This design was run with modified .lib files in place of the original ASAP7 PDK's. Gate delays, capacitances and power were changed (see the excerpt below), so these are not the results of the original ASAP7. The PDK's .lef, .gds and wire RC files are unchanged.

**config.mk**
```make
export PLATFORM = asap7
export DESIGN_NAME = fpm_round_stage
export DESIGN_NICKNAME = d
export VERILOG_FILES = /design/src/rtl/fpm_round_stage.sv
export SDC_FILE = /design/constraint.sdc
export NUM_CORES = 1
export LEC_CHECK = 0
export BUFFER_PORTS_ARGS = -buffer_cell BUFx4_ASAP7_75t_R
export CORE_MARGIN = 0.75
export CORE_UTILIZATION = 55
export CORNER = WC
export DETAILED_ROUTE_END_ITERATION = 10
export PLACE_DENSITY = 0.82
export SYNTH_ARGS = -nofsm -noshare
export SYNTH_HDL_FRONTEND = slang
export SYNTH_SLANG_ARGS = --single-unit
export WC_NLDM_LIB_FILES = /design/modified/asap7sc7p5t_AO_RVT_SS_nldm_211120.lib /design/modified/asap7sc7p5t_INVBUF_RVT_SS_nldm_220122.lib /design/modified/asap7sc7p5t_OA_RVT_SS_nldm_211120.lib /design/modified/asap7sc7p5t_SIMPLE_RVT_SS_nldm_211120.lib /design/modified/asap7sc7p5t_SEQ_RVT_SS_nldm_220123.lib
```
**constraint.sdc**
```tcl
# times in ps, capacitances in fF
create_clock -name clk -period 525 [get_ports clk]
set_input_delay 78.75 -clock clk [delete_from_list [all_inputs] [get_ports clk]]
set_output_delay 78.75 -clock clk [all_outputs]
set_load 1 [all_outputs]
```
**src/rtl/fpm_round_stage.sv**
```systemverilog
// Normalise / round-to-nearest-even / pack stage behind the binary32 multiplier datapath.
// Two register stages with a valid/ready handshake; stage 1 normalises, stage 2 rounds and packs.
module fpm_round_stage #(
   parameter int EXP_W  = 10,
   parameter int MANT_W = 24
) (
   input  logic                  clk,
   input  logic                  rst,
   input  logic                  in_valid,
   output logic                  in_ready,
   input  logic                  in_sign,
   input  logic [EXP_W-1:0]      in_exp_sum,
   input  logic [2*MANT_W-1:0]   in_mant_prod,
   input  logic                  in_zero,
   output logic                  out_valid,
   input  logic                  out_ready,
   output logic [31:0]           out_result,
   output logic                  out_overflow,
   output logic                  out_underflow,
   output logic                  out_inexact
);

   localparam int PW = 2 * MANT_W;
   localparam int EW = EXP_W + 2;

   logic v1, v2;
   logic adv1, adv2;

   logic              s1_sign, s1_zero, s1_g, s1_s;
   logic [MANT_W-1:0] s1_mant;
   logic [EXP_W:0]    s1_exp;

   logic [MANT_W-1:0] n_mant;
   logic              n_g, n_s;
   logic [EXP_W:0]    n_exp;

   logic              up;
   logic [MANT_W:0]   m25;
   logic [EW-1:0]     e2;
   logic [MANT_W-2:0] frac;
   logic              ovf, unf;
   logic [31:0]       nxt_result;
   logic              nxt_ovf, nxt_unf, nxt_inx;

   // Stage 2 drains when empty or when the consumer takes the result;
   // stage 1 may then refill in the same cycle.
   assign adv2      = !v2 || out_ready;
   assign adv1      = !v1 || adv2;
   assign in_ready  = adv1;
   assign out_valid = v2;

   // Normalise: the product of two normalised significands has its MSB at bit 47 or 46.
   // NOTE: every always_comb output gets a value on every path, so no latches are inferred.
   always_comb begin
      n_mant = in_mant_prod[PW-2 -: MANT_W];
      n_g    = in_mant_prod[MANT_W-2];
      n_s    = |in_mant_prod[MANT_W-3:0];
      if (in_mant_prod[PW-1]) begin
         n_mant = in_mant_prod[PW-1 -: MANT_W];
         n_g    = in_mant_prod[MANT_W-1];
         n_s    = |in_mant_prod[MANT_W-2:0];
      end
      n_exp = {in_exp_sum[EXP_W-1], in_exp_sum}
            + {{EXP_W{1'b0}}, in_mant_prod[PW-1]};
   end

   // Round to nearest, ties to even; a carry out of the significand bumps the exponent.
   always_comb begin
      up   = s1_g && (s1_s || s1_mant[0]);
      m25  = {1'b0, s1_mant} + {{MANT_W{1'b0}}, up};
      e2   = {s1_exp[EXP_W], s1_exp} + {{(EW-1){1'b0}}, m25[MANT_W]};
      frac = m25[MANT_W] ? m25[MANT_W-1:1] : m25[MANT_W-2:0];
      ovf  = !e2[EW-1] && (e2 >= EW'(255));
      unf  = e2[EW-1] || (e2 == '0);

      nxt_result = {s1_sign, e2[7:0], frac};
      nxt_ovf    = 1'b0;
      nxt_unf    = 1'b0;
      nxt_inx    = s1_g || s1_s;
      if (s1_zero) begin
         nxt_result = 32'h0000_0000;
         nxt_inx    = 1'b0;
      end else if (ovf) begin
         nxt_result = {s1_sign, 8'hFF, 23'h0};
         nxt_ovf    = 1'b1;
         nxt_inx    = 1'b1;
      end else if (unf) begin
         nxt_result = {s1_sign, 31'h0};
         nxt_unf    = 1'b1;
         nxt_inx    = 1'b1;
      end
   end

   // Control and output registers.
   // NOTE: sequential state uses non-blocking assignments so all registers see pre-edge values.
   always_ff @(posedge clk) begin
      if (rst) begin
         v1            <= 1'b0;
         v2            <= 1'b0;
         out_result    <= '0;
         out_overflow  <= 1'b0;
         out_underflow <= 1'b0;
         out_inexact   <= 1'b0;
      end else begin
         if (adv1) v1 <= in_valid;
         if (adv2) v2 <= v1;
         if (adv2 && v1) begin
            out_result    <= nxt_result;
            out_overflow  <= nxt_ovf;
            out_underflow <= nxt_unf;
            out_inexact   <= nxt_inx;
         end
      end
   end

   // NOTE: stage-1 payload needs no reset; it is only ever observed behind v1.
   always_ff @(posedge clk) begin
      if (adv1 && in_valid) begin
         s1_sign <= in_sign;
         s1_zero <= in_zero;
         s1_mant <= n_mant;
         s1_g    <= n_g;
         s1_s    <= n_s;
         s1_exp  <= n_exp;
      end
   end

endmodule

```
**asap7_excerpts/config.mk**
```make
# Excerpt of asap7/config.mk
# A value set with ?= is a default, which the design's own settings replace.
export DONT_USE_CELLS          = *x1p*_ASAP7* *xp*_ASAP7*
export DONT_USE_CELLS          += SDF* ICG*
export IO_PLACER_H             ?= M4
export IO_PLACER_V             ?= M5
export MIN_ROUTING_LAYER       ?= M2
export MIN_CLK_ROUTING_LAYER   ?= M4
export MAX_ROUTING_LAYER       ?= M7
```
**asap7_excerpts/tech.lef**
```lef
# Excerpt of asap7/lef/asap7_tech_1x_201209.lef
LAYER M2
  TYPE ROUTING ;
  DIRECTION HORIZONTAL ;
  WIDTH 0.018 ;
  PITCH 0.045 0.036 ;
END M2
LAYER M3
  TYPE ROUTING ;
  DIRECTION VERTICAL ;
  PITCH 0.036 ;
  WIDTH 0.018 ;
END M3
LAYER M4
  TYPE ROUTING ;
  DIRECTION HORIZONTAL ;
  PITCH 0.048 ;
  WIDTH 0.024 ;
END M4
LAYER M5
  TYPE ROUTING ;
  DIRECTION VERTICAL ;
  PITCH 0.048 ;
  WIDTH 0.024 ;
END M5
LAYER M6
  TYPE ROUTING ;
  DIRECTION HORIZONTAL ;
  PITCH 0.064 ;
  WIDTH 0.032 ;
END M6
LAYER M7
  TYPE ROUTING ;
  DIRECTION VERTICAL ;
  PITCH 0.064 ;
  WIDTH 0.032 ;
  TYPE ROUTING ;
  DIRECTION VERTICAL ;
END M7
# Excerpt of asap7/lef/asap7sc7p5t_28_R_1x_220121a.lef
SITE asap7sc7p5t
  CLASS CORE ;
  SIZE 0.054 BY 0.270 ;
END asap7sc7p5t
```
**asap7_excerpts/setRC.tcl**
```tcl
# Excerpt of asap7/setRC.tcl
# Resistance in kohm and capacitance in fF, per um of wire. Final timing uses extracted values instead.
set_layer_rc -layer M2 -resistance 4.62311E-02 -capacitance 1.84542E-01
set_layer_rc -layer M3 -resistance 3.63251E-02 -capacitance 1.53955E-01
set_layer_rc -layer M4 -resistance 2.03083E-02 -capacitance 1.89434E-01
set_layer_rc -layer M5 -resistance 1.93005E-02 -capacitance 1.71593E-01
set_layer_rc -layer M6 -resistance 1.18619E-02 -capacitance 1.76146E-01
set_layer_rc -layer M7 -resistance 1.25311E-02 -capacitance 1.47030E-01
set_wire_rc -signal -resistance 3.23151E-02 -capacitance 1.73323E-01
set_wire_rc -clock -resistance 5.13971E-02 -capacitance 1.44549E-01
```
**asap7_excerpts/modified/cells.lib**
```liberty
/* modified .lib: these are not the original PDK's values */
/* Excerpt of the modified library that the flow read. It holds, for a selection of cell families,
   the type with the most total area after synthesis of the first run. Some cells of the worst setup
   path after synthesis of the first run are included. Some of that path's arcs have their delay
   table, with only the index points near the path's slews and loads. Of an arc's conditions, only
   those that set its delay on the path are kept. Further tables are examples, with their first few
   index points only. All files have the units and conditions of the first. Other cells, attributes
   and tables are omitted. */
/* /design/modified/asap7sc7p5t_AO_RVT_SS_nldm_211120.lib (modified) */
library (asap7sc7p5t_AO_RVT_SS_nldm_211120) {
  delay_model : table_lookup;
  capacitive_load_unit (1,ff);
  leakage_power_unit : "1pW";
  time_unit : "1ps";
  voltage_unit : "1V";
  nom_voltage : 0.63;
  lu_table_template (delay_template_7x7_x1) {
    variable_1 : input_net_transition;
    variable_2 : total_output_net_capacitance;
  }
  power_lut_template (power_template_7x7_x1) {
    variable_1 : input_transition_time;
    variable_2 : total_output_net_capacitance;
  }
  cell (AO32x2_ASAP7_75t_R) {
    area : 0.13122;
    pin (Y) {
      direction : output;
      function : "(A1 * A2 * A3) + (B1 * B2)";
      max_capacitance : 92.16;
      timing () {
        related_pin : "B1";
        timing_sense : positive_unate;
        timing_type : combinational;
        when : "(A1 * A2 * !A3 * B2)";
        cell_rise (delay_template_7x7_x1) {
          index_1 ("5, 10");
          index_2 ("1.44, 2.88");
          values ( \
            "38.7643, 45.4084", \
            "40.3075, 46.9471" \
          );
        }
      }
    }
    pin (A1) {
      direction : input;
      capacitance : 0.59624;
    }
    pin (A2) {
      direction : input;
      capacitance : 0.482964;
    }
    pin (A3) {
      direction : input;
      capacitance : 0.542487;
    }
    pin (B1) {
      direction : input;
      capacitance : 0.525383;
    }
    pin (B2) {
      direction : input;
      capacitance : 0.470371;
    }
  }
  cell (AOI21x1_ASAP7_75t_R) {
    area : 0.11664;
    leakage_power () {
      value : 1410.84;
    }
    pin (Y) {
      direction : output;
      function : "(!A1 * !B) + (!A2 * !B)";
      max_capacitance : 23.04;
      internal_power () {
        related_pin : "B";
        when : "(!A1 * !A2)";
        rise_power (power_template_7x7_x1) {
          index_1 ("5, 10");
          index_2 ("0.36, 0.72");
          values ( \
            "0.112365, 0.113741", \
            "0.110429, 0.111158" \
          );
        }
      }
    }
    pin (A1) {
      direction : input;
      capacitance : 1.29711;
    }
    pin (A2) {
      direction : input;
      capacitance : 1.11554;
    }
    pin (B) {
      direction : input;
      capacitance : 1.3436;
    }
  }
}
/* /design/modified/asap7sc7p5t_INVBUF_RVT_SS_nldm_220122.lib (modified) */
library (asap7sc7p5t_INVBUF_RVT_SS_nldm_211120) {
  lu_table_template (delay_template_7x7_x1) {
    variable_1 : input_net_transition;
    variable_2 : total_output_net_capacitance;
  }
  cell (BUFx2_ASAP7_75t_R) {
    area : 0.0729;
    leakage_power () {
      value : 961.809;
    }
    pin (Y) {
      direction : output;
      function : "A";
      max_capacitance : 92.16;
    }
    pin (A) {
      direction : input;
      capacitance : 0.47611;
    }
  }
  cell (BUFx6f_ASAP7_75t_R) {
    area : 0.1458;
    pin (Y) {
      direction : output;
      function : "A";
      max_capacitance : 184.32;
      timing () {
        related_pin : "A";
        timing_sense : positive_unate;
        timing_type : combinational;
        cell_rise (delay_template_7x7_x1) {
          index_1 ("10, 20");
          index_2 ("2.88, 5.76, 11.52");
          values ( \
            "15.2561, 17.8756, 22.4074", \
            "17.7414, 20.2956, 24.8269" \
          );
        }
      }
    }
    pin (A) {
      direction : input;
      capacitance : 1.05209;
    }
  }
  cell (INVx1_ASAP7_75t_R) {
    area : 0.04374;
    leakage_power () {
      value : 381.865;
    }
    pin (Y) {
      direction : output;
      function : "!A";
      max_capacitance : 46.08;
      timing () {
        related_pin : "A";
        timing_sense : negative_unate;
        timing_type : combinational;
        cell_rise (delay_template_7x7_x1) {
          index_1 ("5, 10, 20");
          index_2 ("0.72, 1.44, 2.88");
          values ( \
            "7.2533, 10.675, 17.4315", \
            "8.54502, 11.9903, 18.7545", \
            "11.1033, 14.621, 21.4004" \
          );
        }
      }
    }
    pin (A) {
      direction : input;
      capacitance : 0.64243;
    }
  }
}
/* /design/modified/asap7sc7p5t_OA_RVT_SS_nldm_211120.lib (modified) */
library (asap7sc7p5t_OA_RVT_SS_nldm_211120) {
  lu_table_template (delay_template_7x7_x1) {
    variable_1 : input_net_transition;
    variable_2 : total_output_net_capacitance;
  }
  cell (OA211x2_ASAP7_75t_R) {
    area : 0.11664;
    leakage_power () {
      value : 1189.7;
    }
    pin (Y) {
      direction : output;
      function : "(A1 * B * C) + (A2 * B * C)";
      max_capacitance : 92.16;
      timing () {
        related_pin : "A1";
        timing_sense : positive_unate;
        timing_type : combinational;
        cell_rise (delay_template_7x7_x1) {
          index_1 ("5, 10");
          index_2 ("1.44, 2.88");
          values ( \
            "22.7003, 26.615", \
            "23.5328, 27.4379" \
          );
        }
      }
    }
    pin (A1) {
      direction : input;
      capacitance : 0.502295;
    }
    pin (A2) {
      direction : input;
      capacitance : 0.534357;
    }
    pin (B) {
      direction : input;
      capacitance : 0.405086;
    }
    pin (C) {
      direction : input;
      capacitance : 0.416423;
    }
  }
}
/* /design/modified/asap7sc7p5t_SIMPLE_RVT_SS_nldm_211120.lib (modified) */
library (asap7sc7p5t_SIMPLE_RVT_SS_nldm_211120) {
  lu_table_template (delay_template_7x7_x1) {
    variable_1 : input_net_transition;
    variable_2 : total_output_net_capacitance;
  }
  power_lut_template (power_template_7x7_x1) {
    variable_1 : input_transition_time;
    variable_2 : total_output_net_capacitance;
  }
  cell (AND3x1_ASAP7_75t_R) {
    area : 0.08748;
    leakage_power () {
      value : 784.056;
    }
    pin (Y) {
      direction : output;
      function : "(A * B * C)";
      max_capacitance : 46.08;
      timing () {
        related_pin : "A";
        timing_sense : positive_unate;
        timing_type : combinational;
        cell_rise (delay_template_7x7_x1) {
          index_1 ("20, 40");
          index_2 ("0.72, 1.44");
          values ( \
            "20.3755, 23.6626", \
            "23.6573, 26.934" \
          );
        }
      }
    }
    pin (A) {
      direction : input;
      capacitance : 0.559641;
    }
    pin (B) {
      direction : input;
      capacitance : 0.521356;
    }
    pin (C) {
      direction : input;
      capacitance : 0.52055;
    }
  }
  cell (NAND2x1_ASAP7_75t_R) {
    area : 0.08748;
    leakage_power () {
      value : 795.522;
    }
    pin (Y) {
      direction : output;
      function : "(!A) + (!B)";
      max_capacitance : 46.08;
      timing () {
        related_pin : "A";
        timing_sense : negative_unate;
        timing_type : combinational;
        cell_rise (delay_template_7x7_x1) {
          index_1 ("5, 10");
          index_2 ("0.72, 1.44");
          values ( \
            "10.8693, 14.3158", \
            "12.0632, 15.5393" \
          );
        }
      }
      internal_power () {
        related_pin : "B";
        rise_power (power_template_7x7_x1) {
          index_1 ("5, 10");
          index_2 ("0.72, 1.44");
          values ( \
            "0.0990938, 0.102193", \
            "0.095024, 0.098905" \
          );
        }
      }
    }
    pin (A) {
      direction : input;
      capacitance : 1.18387;
    }
    pin (B) {
      direction : input;
      capacitance : 1.18329;
    }
  }
  cell (NOR2x1_ASAP7_75t_R) {
    area : 0.08748;
    leakage_power () {
      value : 757.417;
    }
    pin (Y) {
      direction : output;
      function : "(!A * !B)";
      max_capacitance : 46.08;
      timing () {
        related_pin : "B";
        timing_sense : negative_unate;
        timing_type : combinational;
        cell_rise (delay_template_7x7_x1) {
          index_1 ("20, 40, 80");
          index_2 ("2.88, 5.76");
          values ( \
            "28.4776, 45.5638", \
            "34.3731, 51.4439", \
            "44.1397, 63.5411" \
          );
        }
      }
    }
    pin (A) {
      direction : input;
      capacitance : 1.26928;
    }
    pin (B) {
      direction : input;
      capacitance : 1.29013;
    }
  }
  cell (OR3x1_ASAP7_75t_R) {
    area : 0.08748;
    leakage_power () {
      value : 877.27;
    }
    pin (Y) {
      direction : output;
      function : "(A) + (B) + (C)";
      max_capacitance : 46.08;
    }
    pin (A) {
      direction : input;
      capacitance : 0.790818;
    }
    pin (B) {
      direction : input;
      capacitance : 0.7357;
    }
    pin (C) {
      direction : input;
      capacitance : 0.736451;
    }
  }
  cell (OR4x2_ASAP7_75t_R) {
    area : 0.11664;
    pin (Y) {
      direction : output;
      function : "(A) + (B) + (C) + (D)";
      max_capacitance : 92.16;
      timing () {
        related_pin : "B";
        timing_sense : positive_unate;
        timing_type : combinational;
        cell_fall (delay_template_7x7_x1) {
          index_1 ("20, 40");
          index_2 ("2.88, 5.76, 11.52");
          values ( \
            "42.546, 48.8343, 58.9072", \
            "44.7077, 50.9823, 61.05" \
          );
        }
      }
    }
    pin (A) {
      direction : input;
      capacitance : 0.795463;
    }
    pin (B) {
      direction : input;
      capacitance : 0.731186;
    }
    pin (C) {
      direction : input;
      capacitance : 0.72777;
    }
    pin (D) {
      direction : input;
      capacitance : 0.75353;
    }
  }
  cell (XOR2x2_ASAP7_75t_R) {
    area : 0.16038;
    leakage_power () {
      value : 2106.58;
    }
    pin (Y) {
      direction : output;
      function : "(A * !B) + (!A * B)";
      max_capacitance : 92.16;
      timing () {
        related_pin : "A";
        timing_sense : positive_unate;
        timing_type : combinational;
        when : "!B";
        cell_rise (delay_template_7x7_x1) {
          index_1 ("5, 10, 20");
          index_2 ("1.44, 2.88");
          values ( \
            "19.7619, 23.4146", \
            "20.6333, 24.2782", \
            "22.1344, 25.7791" \
          );
        }
      }
    }
    pin (A) {
      direction : input;
      capacitance : 1.03365;
    }
    pin (B) {
      direction : input;
      capacitance : 1.09941;
    }
  }
}
/* /design/modified/asap7sc7p5t_SEQ_RVT_SS_nldm_220123.lib (modified) */
library (asap7sc7p5t_SEQ_RVT_SS_nldm_220123) {
  lu_table_template (delay_template_7x7) {
    variable_1 : input_net_transition;
    variable_2 : total_output_net_capacitance;
  }
  power_lut_template (passive_power_template_7x1) {
    variable_1 : input_transition_time;
  }
  cell (DFFHQNx1_ASAP7_75t_R) {
    area : 0.2916;
    leakage_power () {
      value : 1668.57;
    }
    pin (QN) {
      direction : output;
      function : "IQN";
      max_capacitance : 46.08;
      timing () {
        related_pin : "CLK";
        timing_sense : non_unate;
        timing_type : rising_edge;
        cell_fall (delay_template_7x7) {
          index_1 ("5, 10");
          index_2 ("2.88, 5.76");
          values ( \
            "57.8108, 69.9962", \
            "58.9767, 71.1654" \
          );
        }
      }
    }
    pin (CLK) {
      direction : input;
      capacitance : 0.495768;
      internal_power () {
        when : "(!D * !QN)";
        fall_power (passive_power_template_7x1) {
          index_1 ("5, 10");
          values ( \
            "0.415198, 0.413263" \
          );
        }
      }
    }
    pin (D) {
      direction : input;
      capacitance : 0.582446;
    }
    ff (IQN,IQNN) {
      clocked_on : "CLK";
      next_state : "!D";
    }
  }
}
```
Results with the modified .lib:
; Word level (Yosys, flattened, before mapping)
; Index checks and enable logic that the tools add are counted.
[totals]
reg_bits = 76
input_bits = 64
output_inout_bits = 37
elab_cells = 47
[op_classes]
n_addsub = 3
order_cmp = 1
muxes = 15
n_reduce_logical = 15
[op_table]
columns = operator, count
row1 = two-way mux 31 bit, 2
row2 = two-way mux 23 bit, 2
row3 = two-way mux 32 bit, 1
row4 = adder 24 x 1 -> 25 bit, 1
row5 = OR reduction 23 bit, 1
row6 = OR reduction 22 bit, 1
row7 = adder 11 x 2 -> 12 bit, 1
row8 = >= comparator 12 x 8 -> 1 bit (second input constant), 1
row9 = logical NOT 12 bit, 1
row10 = adder 10 x 2 -> 11 bit, 1
row11 = two-way mux 1 bit, 10
row12 = logical OR 1 bit, 5
row13 = logical AND 1 bit, 4
row14 = logical NOT 1 bit, 3

; Longest topological paths before layout
; Gate-level depths: netlist of the first run.
[logic_depth]
word_depth = 9
ltp_mapped = 11
mapped_depth_nobuf = 7

; Worst setup path after synthesis of the first run
; OpenSTA, ideal clock, no wires.
[synth_timing]
path_type = reg2reg
from = register s1_mant[12]
to = register out_result[14]
setup_ps = 18.8
t_arrival_ps = 373.7
t_required_ps = 506.2
slack_ps = 132.5
stages_incl_launch_ff = 10
period_less_slack_ps = 392.5
cell_sequence = DFFHQNx1 OR4x1 OR4x2 NOR2x1 AO21x2 AO221x2 AND3x1 BUFx6f BUFx12f AO32x2
[synth_via]
elab_chain_cells = 7
[synth_rtl]
columns = element, line
row1 = start: declaration, 30  ; logic [MANT_W-1:0] s1_mant;
row2 = start signal: assignment, 121  ; s1_mant <= n_mant;
row3 = adder 24 x 1 -> 25 bit (*), 70  ; m25 = {1'b0, s1_mant} + {{MANT_W{1'b0}}, up};
row4 = "parallel branches: the longest is 4 deep, another holds adder 11 x 2 -> 12 bit", n/a
row5 = two-way mux 31 bit (*), 83  ; end else if (ovf) begin
row6 = two-way mux 32 bit (*), 80  ; if (s1_zero) begin
row7 = end signal: assignment, 108  ; out_result <= nxt_result;
row8 = end: declaration, 17  ; output logic [31:0] out_result,
; Mark *: on every way between the ends.
; A chain may end at the register's enable or synchronous reset.

; Final worst setup path of the first run
[layout_timing]
from = register s1_mant[10]
to = register out_result[14]
; The elaborated chain is that of the path after synthesis.

; The excerpt's cells in the synthesized netlist of the first run
[synth_cell_usage]
columns = cell_type, count, total_area_um2
row1 = DFFHQNx1, 76, 22.162
row2 = AOI21x1, 33, 3.849
row3 = NAND2x1, 42, 3.674
row4 = XOR2x2, 19, 3.047
row5 = OA211x2, 24, 2.799
row6 = INVx1, 59, 2.581
row7 = BUFx2, 30, 2.187
row8 = AND3x1, 21, 1.837
row9 = OR3x1, 21, 1.837
row10 = AO32x2, 10, 1.312
row11 = NOR2x1, 9, 0.787
row12 = BUFx6f, 4, 0.583
row13 = OR4x2, 1, 0.117
row14 = types not in the excerpt (19), 101, 11.241
row15 = total, 450, 58.014

; Slew, load and delay along the worst setup path after synthesis of the first run
; OpenSTA, ideal clock, no wires.
[synth_path_start]
path_type = reg2reg
launch_clock_arrival_ps = 0.0
[synth_path_arcs]
columns = cell_type, arc, edge_in_out, in_slew_ps, output_load_fF, arc_delay_ps
row1 = DFFHQNx1, CLK->QN, rise->fall, 0.0, 4.19, 62.2
row2 = OR4x1, C->Y, fall->fall, 42.9, 3.63, 45.9
row3 = OR4x2, B->Y, fall->fall, 28.2, 4.19, 46.3
row4 = NOR2x1, B->Y, fall->rise, 23.5, 3.13, 31.0
row5 = AO21x2, A1->Y, rise->rise, 48.1, 2.23, 41.0
row6 = AO221x2, A1->Y, rise->rise, 24.2, 2.30, 52.5
row7 = AND3x1, A->Y, rise->rise, 28.7, 1.05, 23.3
row8 = BUFx6f, A->Y, rise->rise, 14.2, 6.23, 19.3
row9 = BUFx12f, A->Y, rise->rise, 14.3, 5.07, 16.3
row10 = AO32x2, B1->Y, rise->rise, 9.0, 0.58, 36.0
[synth_path_end]
t_arrival_ps = 373.7
t_required_ps = 506.2
slack_ps = 132.5

Results with the modified .lib:
==> out/qor.csv, run 1 <==
metric,value,unit
drt_iter0_drc,118,
port_buffers,100,
crit_path_end_kind,flop,
arrival,499,ps
synth.distinct_cells,32,
timing.setup.tns,0,ps
postPlaceCellArea,67.5,µm²
synth.avg_cell_area,0.129,µm²
synth_comb_area_leader,compound AO/OA/AOI/OAI gates,
post_cts_resized,0,
synth-adder-area-share,0,%
finalCriticalPeriod,448,ps
p_sw,0.0963,mW
yosys.area.top_type,DFFHQNx1,
power_density,4080,nW/µm²
irDropWorstVdd,1810,µV
synth_xor_area_share,6.08,%
hold_class,input port to flop,
core_area,102,µm²
clockBufferDepth,2,
grt_pass1_wl,1780,µm
synth_top_area_share,38.2,%
wirelength,1080,µm
viasPerCell,7.11,
ys_seq_elements,76,
synthSimpleGateAreaFrac,19.1,%
required,576,ps
largest_reg_flops,32,
fin_area,69.4,µm²
skew,6.96,ps
max_slew.worst_pin.slew,234,ps
synth.most_common_cell,DFFHQNx1,
num_rows,37,
register_area,22.2,µm²
overflow,0,
intPower,0.187,mW
postLayoutCoreUtil,67.7,%
p_comb_share,18.7,%
yosys-top-cells-count,"DFFHQNx1 (76), INVx1 (59), NAND2x1 (42)",
postCtsSetupRepairBufs,0,
synth-seq-area-share,38.2,%
yosys_warnings,1,
place.gp.congestion,0.597,
grt.total_usage,9.92,%
slew_violations,0,
synthTopCellsByArea,"DFFHQNx1 (38%), AOI21x1 (6.6%), NAND2x1 (6.3%), XOR2x2 (5.3%), OA211x2 (4.8%)",
root_buffer,BUFx2,
fin_nets,592,
clock_latency,66,ps
clockPowerShare,28.6,%
power_leakage,494,nW
area_growth,19.6,%
cts.clk_slew.worst_paths,45,ps
period_share,85.3,%
htreeDepth,3,
fmax,2.23,GHz
ys.flop_type,DFFHQNx1,
path_max_fanout,18,
cts_buffers,9,
n_fill_cell,557,
drt_first_pass_iters,4,
die_x,11.8,µm
hold_buffers,0,
drive_gt1_share,40.3,%
totalPowerFinal,0.283,mW
crit_type,flop to flop,
syn-cell-area,58.0,µm²
remaining_drc_errors,0,
rsz0062_at_grt,false,
setup_violations,0,
ant_nets,0,
status,completed,
io_pins,101,
vias,4314,
grt_pass1_vias,3921,
start_util,56.6,%
synth_compound_area_share,26.6,%
hold_violations,0,
synthCells,450,
cts_sinks,76,
async_flop_share,0,%
grt_max_degree,35,
maxCapViolCount,0,
hpwl,869,µm
die-area,139,µm²
multi_input_area,30.0,µm²
power_frac_seq,52.7,%
top_regs,"out_result x32, s1_mant x24, s1_exp x11",
holdWs,29.8,ps
die_height,11.8,µm
synth_nets,514,
max-slew-margin-rel,26.9,%
cp-start-kind,flop,
top_register,out_result,
cts_tree,built,
sw_frac_of_total,34.0,%
post_drt_wl_per_cell,1.78,µm
antenna_cells,0,
==> critical path, cell delays in order, from the launching register on <==
cell,delay (ps)
DFFHQNx1,77
OR4x1,47
OR4x2,48
NOR2x1,34
AO21x2,43
AO221x2,54
AND3x1,61
AO32x2,63
==> cell usage in the layout, fill, tap and decap left out, types with 3 or more instances in the layout <==
master and n:
INVx1 59, OR5x1 3, BUFx2 9, BUFx12f 3
BUFx4 100, XOR2x2 19, OR4x1 13, OR3x1 21
OA211x2 24, NAND2x1 42, AO32x2 10, XNOR2x2 3
AND2x2 5, AO21x1 7, AOI21x1 33, DFFHQNx1 76
OAI21x1 10, AND3x1 21, OR2x2 6, AO32x1 15
NOR2x1 9, OA21x2 25, BUFx3 3
==> cells by family after synthesis <==
kind of cell,Yosys count
buffers and inverters,96
AO/OA/AOI/OAI,133
flip-flops,76
XOR/XNOR,22
AND/OR/NAND/NOR,123
==> path summary, 6_finish.rpt <==
check,start,to,slack (ps),cells past startpoint
max reg2reg,s1_mant[10],out_result[14],77,7
max,s1_mant[10],out_result[14],77,7
min,rst,v1,30,2
min reg2reg,s1_mant[13],s1_mant[13],62,1
==> routing by layer <==
layer	vias up	wire [µm]	global-route usage, %
M7	-	0	0
M6	0	0	0
M5	0	40	3.40
M4	51	115	3.57
M3	261	474	17.6
M2	2287	448	24.4
M1	1715	-	-
==> area by class of cell <==
type / count / area share [%]
Sequential cell: 76 / 31.9
Clock inverter: 3 / 0.357
Clock buffer: 13 / 2.29
Timing Repair Buffer: 104 / 15.3
Tap cell: 74 / 3.11
Multi-Input combinational cell: 278 / 43.3
Inverter: 59 / 3.72
==> power groups by stage <==
stage                     clock network, mW  logic, mW  registers, mW
after floorplan                           0     0.0452          0.148
after global placement                    0     0.0524          0.154
after detailed placement                  0     0.0529          0.154
after CTS                            0.0808     0.0530          0.149
after global routing                 0.0854     0.0561          0.150
final                                0.0810     0.0530          0.149
==> through the flow <==
step	setup WS, ps	cells
after global placement	92.6	591
after detailed placement	86.7	591
after CTS	81.3	607
final	77.4	607
after floorplan	133	450
after global routing	63.0	607
(Power assumes the default switching activity.)
==> run 2, diff against run 1 <==
--- a/config.mk
+++ b/config.mk
@@ -5,12 +5,14 @@
 export SDC_FILE = /design/constraint.sdc
 export NUM_CORES = 1
 export LEC_CHECK = 0
+export ABC_AREA = 1
 export BUFFER_PORTS_ARGS = -buffer_cell BUFx4_ASAP7_75t_R
 export CORE_MARGIN = 0.75
 export CORE_UTILIZATION = 55
 export CORNER = WC
 export DETAILED_ROUTE_END_ITERATION = 10
-export PLACE_DENSITY = 0.82
+export PLACE_DENSITY = 0.8
+export SLEW_MARGIN = 5
 export SYNTH_ARGS = -nofsm -noshare
 export SYNTH_HDL_FRONTEND = slang
 export SYNTH_SLANG_ARGS = --single-unit
Results with the modified .lib:
==> out/qor.csv, run 2 <==
metric,value,unit,change
synth_top_area_share,32.4,%,-5.8 points
drt_first_pass_iters,4,,unchanged
synthTopCellsByArea,"DFFHQNx1 (32%), AO21x1 (12%), AND2x2 (12%), INVx1 (7.2%), OAI21x1 (6.3%)",,
rsz0062_at_grt,false,,
synthCells,598,,+33%
wirelength,1140,µm,+5.3%
stdcell_count,775,,+28%
core_area,123,µm²,+20%
viasPerCell,6.07,,-15%
cpMostUsedCell,AND2x4,,
post_drt_wl_per_cell,1.47,µm,-18%
io_pins,101,,unchanged
drive_gt1_share,42.1,%,+1.8 points
ys.flop_type,DFFHQNx1,,
vias,4708,,+9.1%
n_fill_cell,692,,+24%
place_ws,124,ps,+36.9 ps
overflow,0,,unchanged
synth.avg_cell_area,0.115,µm²,-11%
cpMaxStageDelayCell,DFFHQNx1,,
yosys-top-cells-count,"INVx1 (112), AO21x1 (93), AND2x2 (92)",,
clock_latency,60,ps,-6 ps
max-slew-margin-rel,37.8,%,+11 points
grt_max_degree,39,,+11%
fin_area,81.0,µm²,+17%
crit_chain,INVx3 -> AND3x4 -> AND2x4 -> AND2x4 -> AND3x4 -> AND3x2 -> XOR2x1 -> AND2x2 -> AND2x4 -> NAND2x2 -> OAI21x1 -> OR2x2 -> OAI21x1 -> AND2x4,,
hpwl,952,µm,+9.6%
max_slew.worst_pin.slew,199,ps,-34.6 ps
slew_violations,0,,unchanged
setup_violations,0,,unchanged
postPlaceCellArea,79.0,µm²,+17%
r2r_start,s1_g,,
hold_start,in_valid,,
crit_type,flop to flop,,
async_flop_share,0,%,unchanged
yosys_warnings,1,,unchanged
area_growth,18.3,%,
min_to,v1,,
dp_cells,759,,+28%
postCtsSetupRepairBufs,0,,unchanged
port_buffers,100,,unchanged
cts_buffers,9,,unchanged
yosys.area.top_type,DFFHQNx1,,
synth.most_common_cell,INVx1,,
layout_common_cells,"INVx1 (111), BUFx4 (109), AO21x1 (93)",,
r2r-end,out_result[5],,
ys_seq_elements,76,,unchanged
maxCapViolCount,0,,unchanged
irDropWorstVdd,2180,µV,+21%
hold_violations,0,,unchanged
hold_class,input port to flop,,
largest_reg_flops,32,,unchanged
reg2reg_slack,120,ps,+43 ps
final_common_cell,INVx1,,
setup_ws,120,ps,+42.7 ps
cts_tree,built,,
htreeDepth,3,,unchanged
fmax,2.47,GHz,+11%
drt_iter0_drc,102,,-14%
ant_nets,0,,unchanged
die_height,12.7,µm,+7.5%
remaining_drc_errors,0,,unchanged
synth.distinct_cells,32,,unchanged
start_util,55.6,%,-0.99 points
skew,4.32,ps,-2.64 ps
synth-seq-area-share,32.4,%,-5.8 points
synth_nets,662,,+29%
timing.setup.tns,0,ps,unchanged
grt_pass1_wl,1960,µm,+9.6%
hold_buffers,0,,unchanged
max_stage_delay,66,ps,-12 ps
place.gp.congestion,0.596,,-0.13%
grt.total_usage,9.06,%,-0.86 points
crit_path_end_kind,flop,,
power_leakage,615,nW,+24%
num_rows,41,,+11%
post_cts_resized,0,,unchanged
postLayoutCoreUtil,65.8,%,-1.9 points
hold_depth,2,,unchanged
arrival,462,ps,-36 ps
cp.depth,14,,+7
period_share,77.1,%,-8.1 points
root_buffer,BUFx4,,
cp-start-kind,flop,,
cts_sinks,76,,unchanged
status,completed,,
required,583,ps,+7 ps
power_density,3720,nW/µm²,-9.0%
antenna_cells,0,,unchanged
path_buf_inv,1,,+1
top_regs,"out_result x32, s1_mant x24, s1_exp x11",,
path_max_fanout,23,,+5
top_register,out_result,,
finalCriticalPeriod,405,ps,-42.7 ps
grt_pass1_vias,4608,,+18%
crit_family,simple AND/OR/NAND/NOR gates,,
fin_nets,752,,+27%
die-area,160,µm²,+16%
cts.clk_slew.worst_paths,26,ps,-18 ps
die_x,12.7,µm,+7.5%
syn-cell-area,68.5,µm²,+18%
r2r_cells,14,,+7
clockBufferDepth,2,,unchanged
[run 2: worst reg2reg max path: cells and delay by family, from the launching register on]
| family | cells | stage delay, ps |
|---|---|---|
| and+or+nand+nor | 10 | 238 |
| AOI/OAI and AO/OA | 2 | 58 |
| buffers and inverters | 1 | 17 |
| xor gates and xnor gates | 1 | 25 |
| DFF | 1 | 66 |
[run 2: routing by layer]
layer / GRT usage (%) / vias up / part of all wire [%] / wire length, µm
M1: - / 2046 / - / -
M2: 22.0 / 2379 / 44 / 500
M3: 16.6 / 230 / 44 / 498
M4: 2.94 / 53 / 8.6 / 98
M5: 2.97 / 0 / 3.3 / 38
M6: 0 / 0 / 0 / 0
M7: 0 / - / 0 / 0
[run 2: cells by family after synthesis]
group | synth area share (%)
and+or+nand+nor | 28.2
AOI/OAI and AO/OA | 21.7
buffers and inverters | 11.8
DFF | 32.4
xor gates and xnor gates | 5.94
[run 2: final cells by class]
cell class	count	area, µm²	share of cell area (%)
clock inverters	2	0.117	0.144
well taps	82	2.39	2.95
inverters	124	5.63	6.94
repair buffers	104	10.6	13.1
multi-input cells	373	38.2	47.2
clock buffers	14	1.88	2.32
flip-flops and latches	76	22.2	27.3
[run 2: worst max path at each step]
| stage | start | endpoint | slack, ps |
|---|---|---|---|
| finish | s1_g | out_result[5] | 120 |
| global route | s1_g | out_result[17] | 108 |
| CTS | s1_g | out_result[5] | 121 |
| detailed placement | s1_g | out_result[17] | 124 |
| global placement | s1_g | out_result[21] | 132 |
| floorplan | s1_g | out_result[19] | 148 |
[run 2: report_power, final]
| part | internal, mW | switching [mW] |
|---|---|---|
| Clock | 0.0353 | 0.0483 |
| Combinational | 0.0306 | 0.0406 |
| Sequential | 0.137 | 0.00884 |
| Total | 0.203 | 0.0978 |
[run 2: per-stage QoR]
stage	hold WS [ps]	power [mW]
5_1_grt	45.7	0.312
4_1_cts	48.8	0.302
6_report	50.0	0.301
3_5_place_dp	62.5	0.222
3_3_place_gp	61.8	0.220
2_1_floorplan	60.6	0.204
==> run 3, diff against run 2 <==
==> constraint.sdc (replaced) <==
# times in ps, capacitances in fF
create_clock -name clk -period 400 [get_ports clk]
set_input_delay 60 -clock clk [delete_from_list [all_inputs] [get_ports clk]]
set_output_delay 60 -clock clk [all_outputs]
set_load 1 [all_outputs]
Results with the modified .lib:
==> out/qor.csv, run 3 (same netlist as run 2, synthesis figures left out) <==
metric,value,unit,change
arrival,436,ps,-27 ps
slew_violations,0,,unchanged
clock_latency,60,ps,about the same
start_util,55.6,%,unchanged
cts_tree,built,,
largest_reg_flops,32,,unchanged
multi_input_area,38.2,µm²,unchanged
core_area,123,µm²,unchanged
rsz0062_at_grt,false,,
maxCapViolCount,0,,unchanged
hold_class,input port to flop,,
grt.total_usage,9.14,%,+0.085 points
crit_chain,INVx3 -> AND3x4 -> AND2x4 -> AND2x4 -> AND3x4 -> AND3x1 -> XOR2x1 -> OAI21x1 -> OR2x2 -> INVx1 -> AND2x2 -> INVx1 -> OR2x2 -> BUFx6f -> OAI21x1 -> AND2x4,,
die_height,12.7,µm,unchanged
area_growth,19.0,%,
ant_nets,0,,unchanged
cts_buffers,9,,unchanged
path_max_fanout,11,,-52%
grt_pass1_vias,4585,,-0.50%
cpMaxStageDelayCell,DFFHQNx1,,
viasPerCell,5.99,,-1.3%
die-area,160,µm²,unchanged
post_drt_wl_per_cell,1.45,µm,-1.1%
period_share,96.9,%,+20 points
wirelength,1140,µm,about the same
port_buffers,100,,unchanged
cpMostUsedCell,AND2x4,,
power_leakage,620,nW,+0.82%
crit_type,flop to flop,,
register_area,22.2,µm²,unchanged
required,448,ps,-135 ps
root_buffer,BUFx4,,
setup_violations,0,,unchanged
io_pins,101,,unchanged
status,completed,,
fmax,2.58,GHz,+4.4%
clockBufferDepth,2,,unchanged
place_ws,10.1,ps,-113 ps
hold_violations,0,,unchanged
antenna_cells,0,,unchanged
skew,4.31,ps,-0.00944 ps
grt_pass1_wl,1970,µm,+0.82%
finalCriticalPeriod,388,ps,-17.1 ps
drive_gt1_share,42.8,%,+0.66 points
layout_common_cells,"INVx1 (111), BUFx4 (109), AO21x1 (93)",,
grt_max_degree,39,,unchanged
drt_iter0_drc,125,,+23%
max-slew-margin-rel,47.2,%,+9.4 points
final_common_cell,INVx1,,
num_rows,41,,unchanged
power_density,4660,nW/µm²,+25%
place.gp.congestion,0.593,,-0.54%
cts_sinks,76,,unchanged
irDropWorstVdd,2920,µV,+34%
remaining_drc_errors,0,,unchanged
hpwl,960,µm,+0.84%
die_x,12.7,µm,unchanged
n_fill_cell,664,,-4.0%
overflow,0,,unchanged
vias,4693,,-0.32%
timing.setup.tns,0,ps,unchanged
fin_nets,762,,+1.3%
cts.clk_slew.worst_paths,25,ps,-2 ps
post_cts_resized,0,,unchanged
top_register,out_result,,
setup_ws,12.2,ps,-108 ps
cp-start-kind,flop,,
top_regs,"out_result x32, s1_mant x24, s1_exp x11",,
max_stage_delay,63,ps,-3 ps
max_slew.worst_pin.slew,169,ps,-30.1 ps
htreeDepth,3,,unchanged
drt_first_pass_iters,4,,unchanged
crit_path_end_kind,flop,,
[run 3: changes by cell type in the layout (fill, tap and decap cells not counted), sizes merged]
cell / previous run / this run
BUF: 118 / 126
[run 3: report_power, final]
part | internal (mW) | switching (mW)
clock | 0.0328 | 0.0595
combinational | 0.0416 | 0.0539
sequential | 0.180 | 0.0115
total | 0.254 | 0.125
[run 3: final cells by class]
class	count	share of cell area (%)
clock buffer	12	1.66
timing repair buffer	114	14.2
tap	82	2.93
multi-input combinational	373	46.9
clock inverter	2	0.143
sequential	76	27.2
inverter	124	6.91
[run 3: metrics by stage]
stage | hold WS [ps] | cells | power [mW] | util [%] | cell area [µm²]
floorplan | 60.6 | 598 | 0.267 | - | 68.5
global placement | 61.7 | 768 | 0.291 | 64.9 | 79.9
detailed placement | 62.2 | 768 | 0.292 | 64.9 | 79.9
CTS | 30.6 | 782 | 0.381 | 66.1 | 81.4
global route | 27.1 | 783 | 0.393 | 66.2 | 81.5
finish | 32.1 | 783 | 0.380 | 66.2 | 81.5
[run 3: path summary, 6_finish.rpt]
kind,startpoint,endpoint,slack [ps],depth (start not counted)
setup / recovery,s1_g,out_result[21],12,16
hold / removal,in_valid,v1,32,2
setup reg to reg,s1_g,out_result[21],12,16
hold reg to reg,s1_mant[23],s1_mant[23],63,2
[run 3: worst max-delay path: cells and delay by family (launching register included)]
kind	cells	cell delay [ps]
xor+xnor	1	21
buf+inv	4	66
compound gates	2	23
simple gates	9	198
flops	1	63
[run 3: per-layer routing]
metal	GRT usage, %	routed length, µm	up-vias
M3	17.0	507	201
M5	3.10	34	0
M6	0	0	0
M7	0	0	-
M1	-	-	2063
M4	3.01	78	51
M2	21.8	515	2378
[run 3: timing repair]
item,CTS,global route
setup endpoints to repair,0,7
setup buffers,0,1
hold buffers,0,0
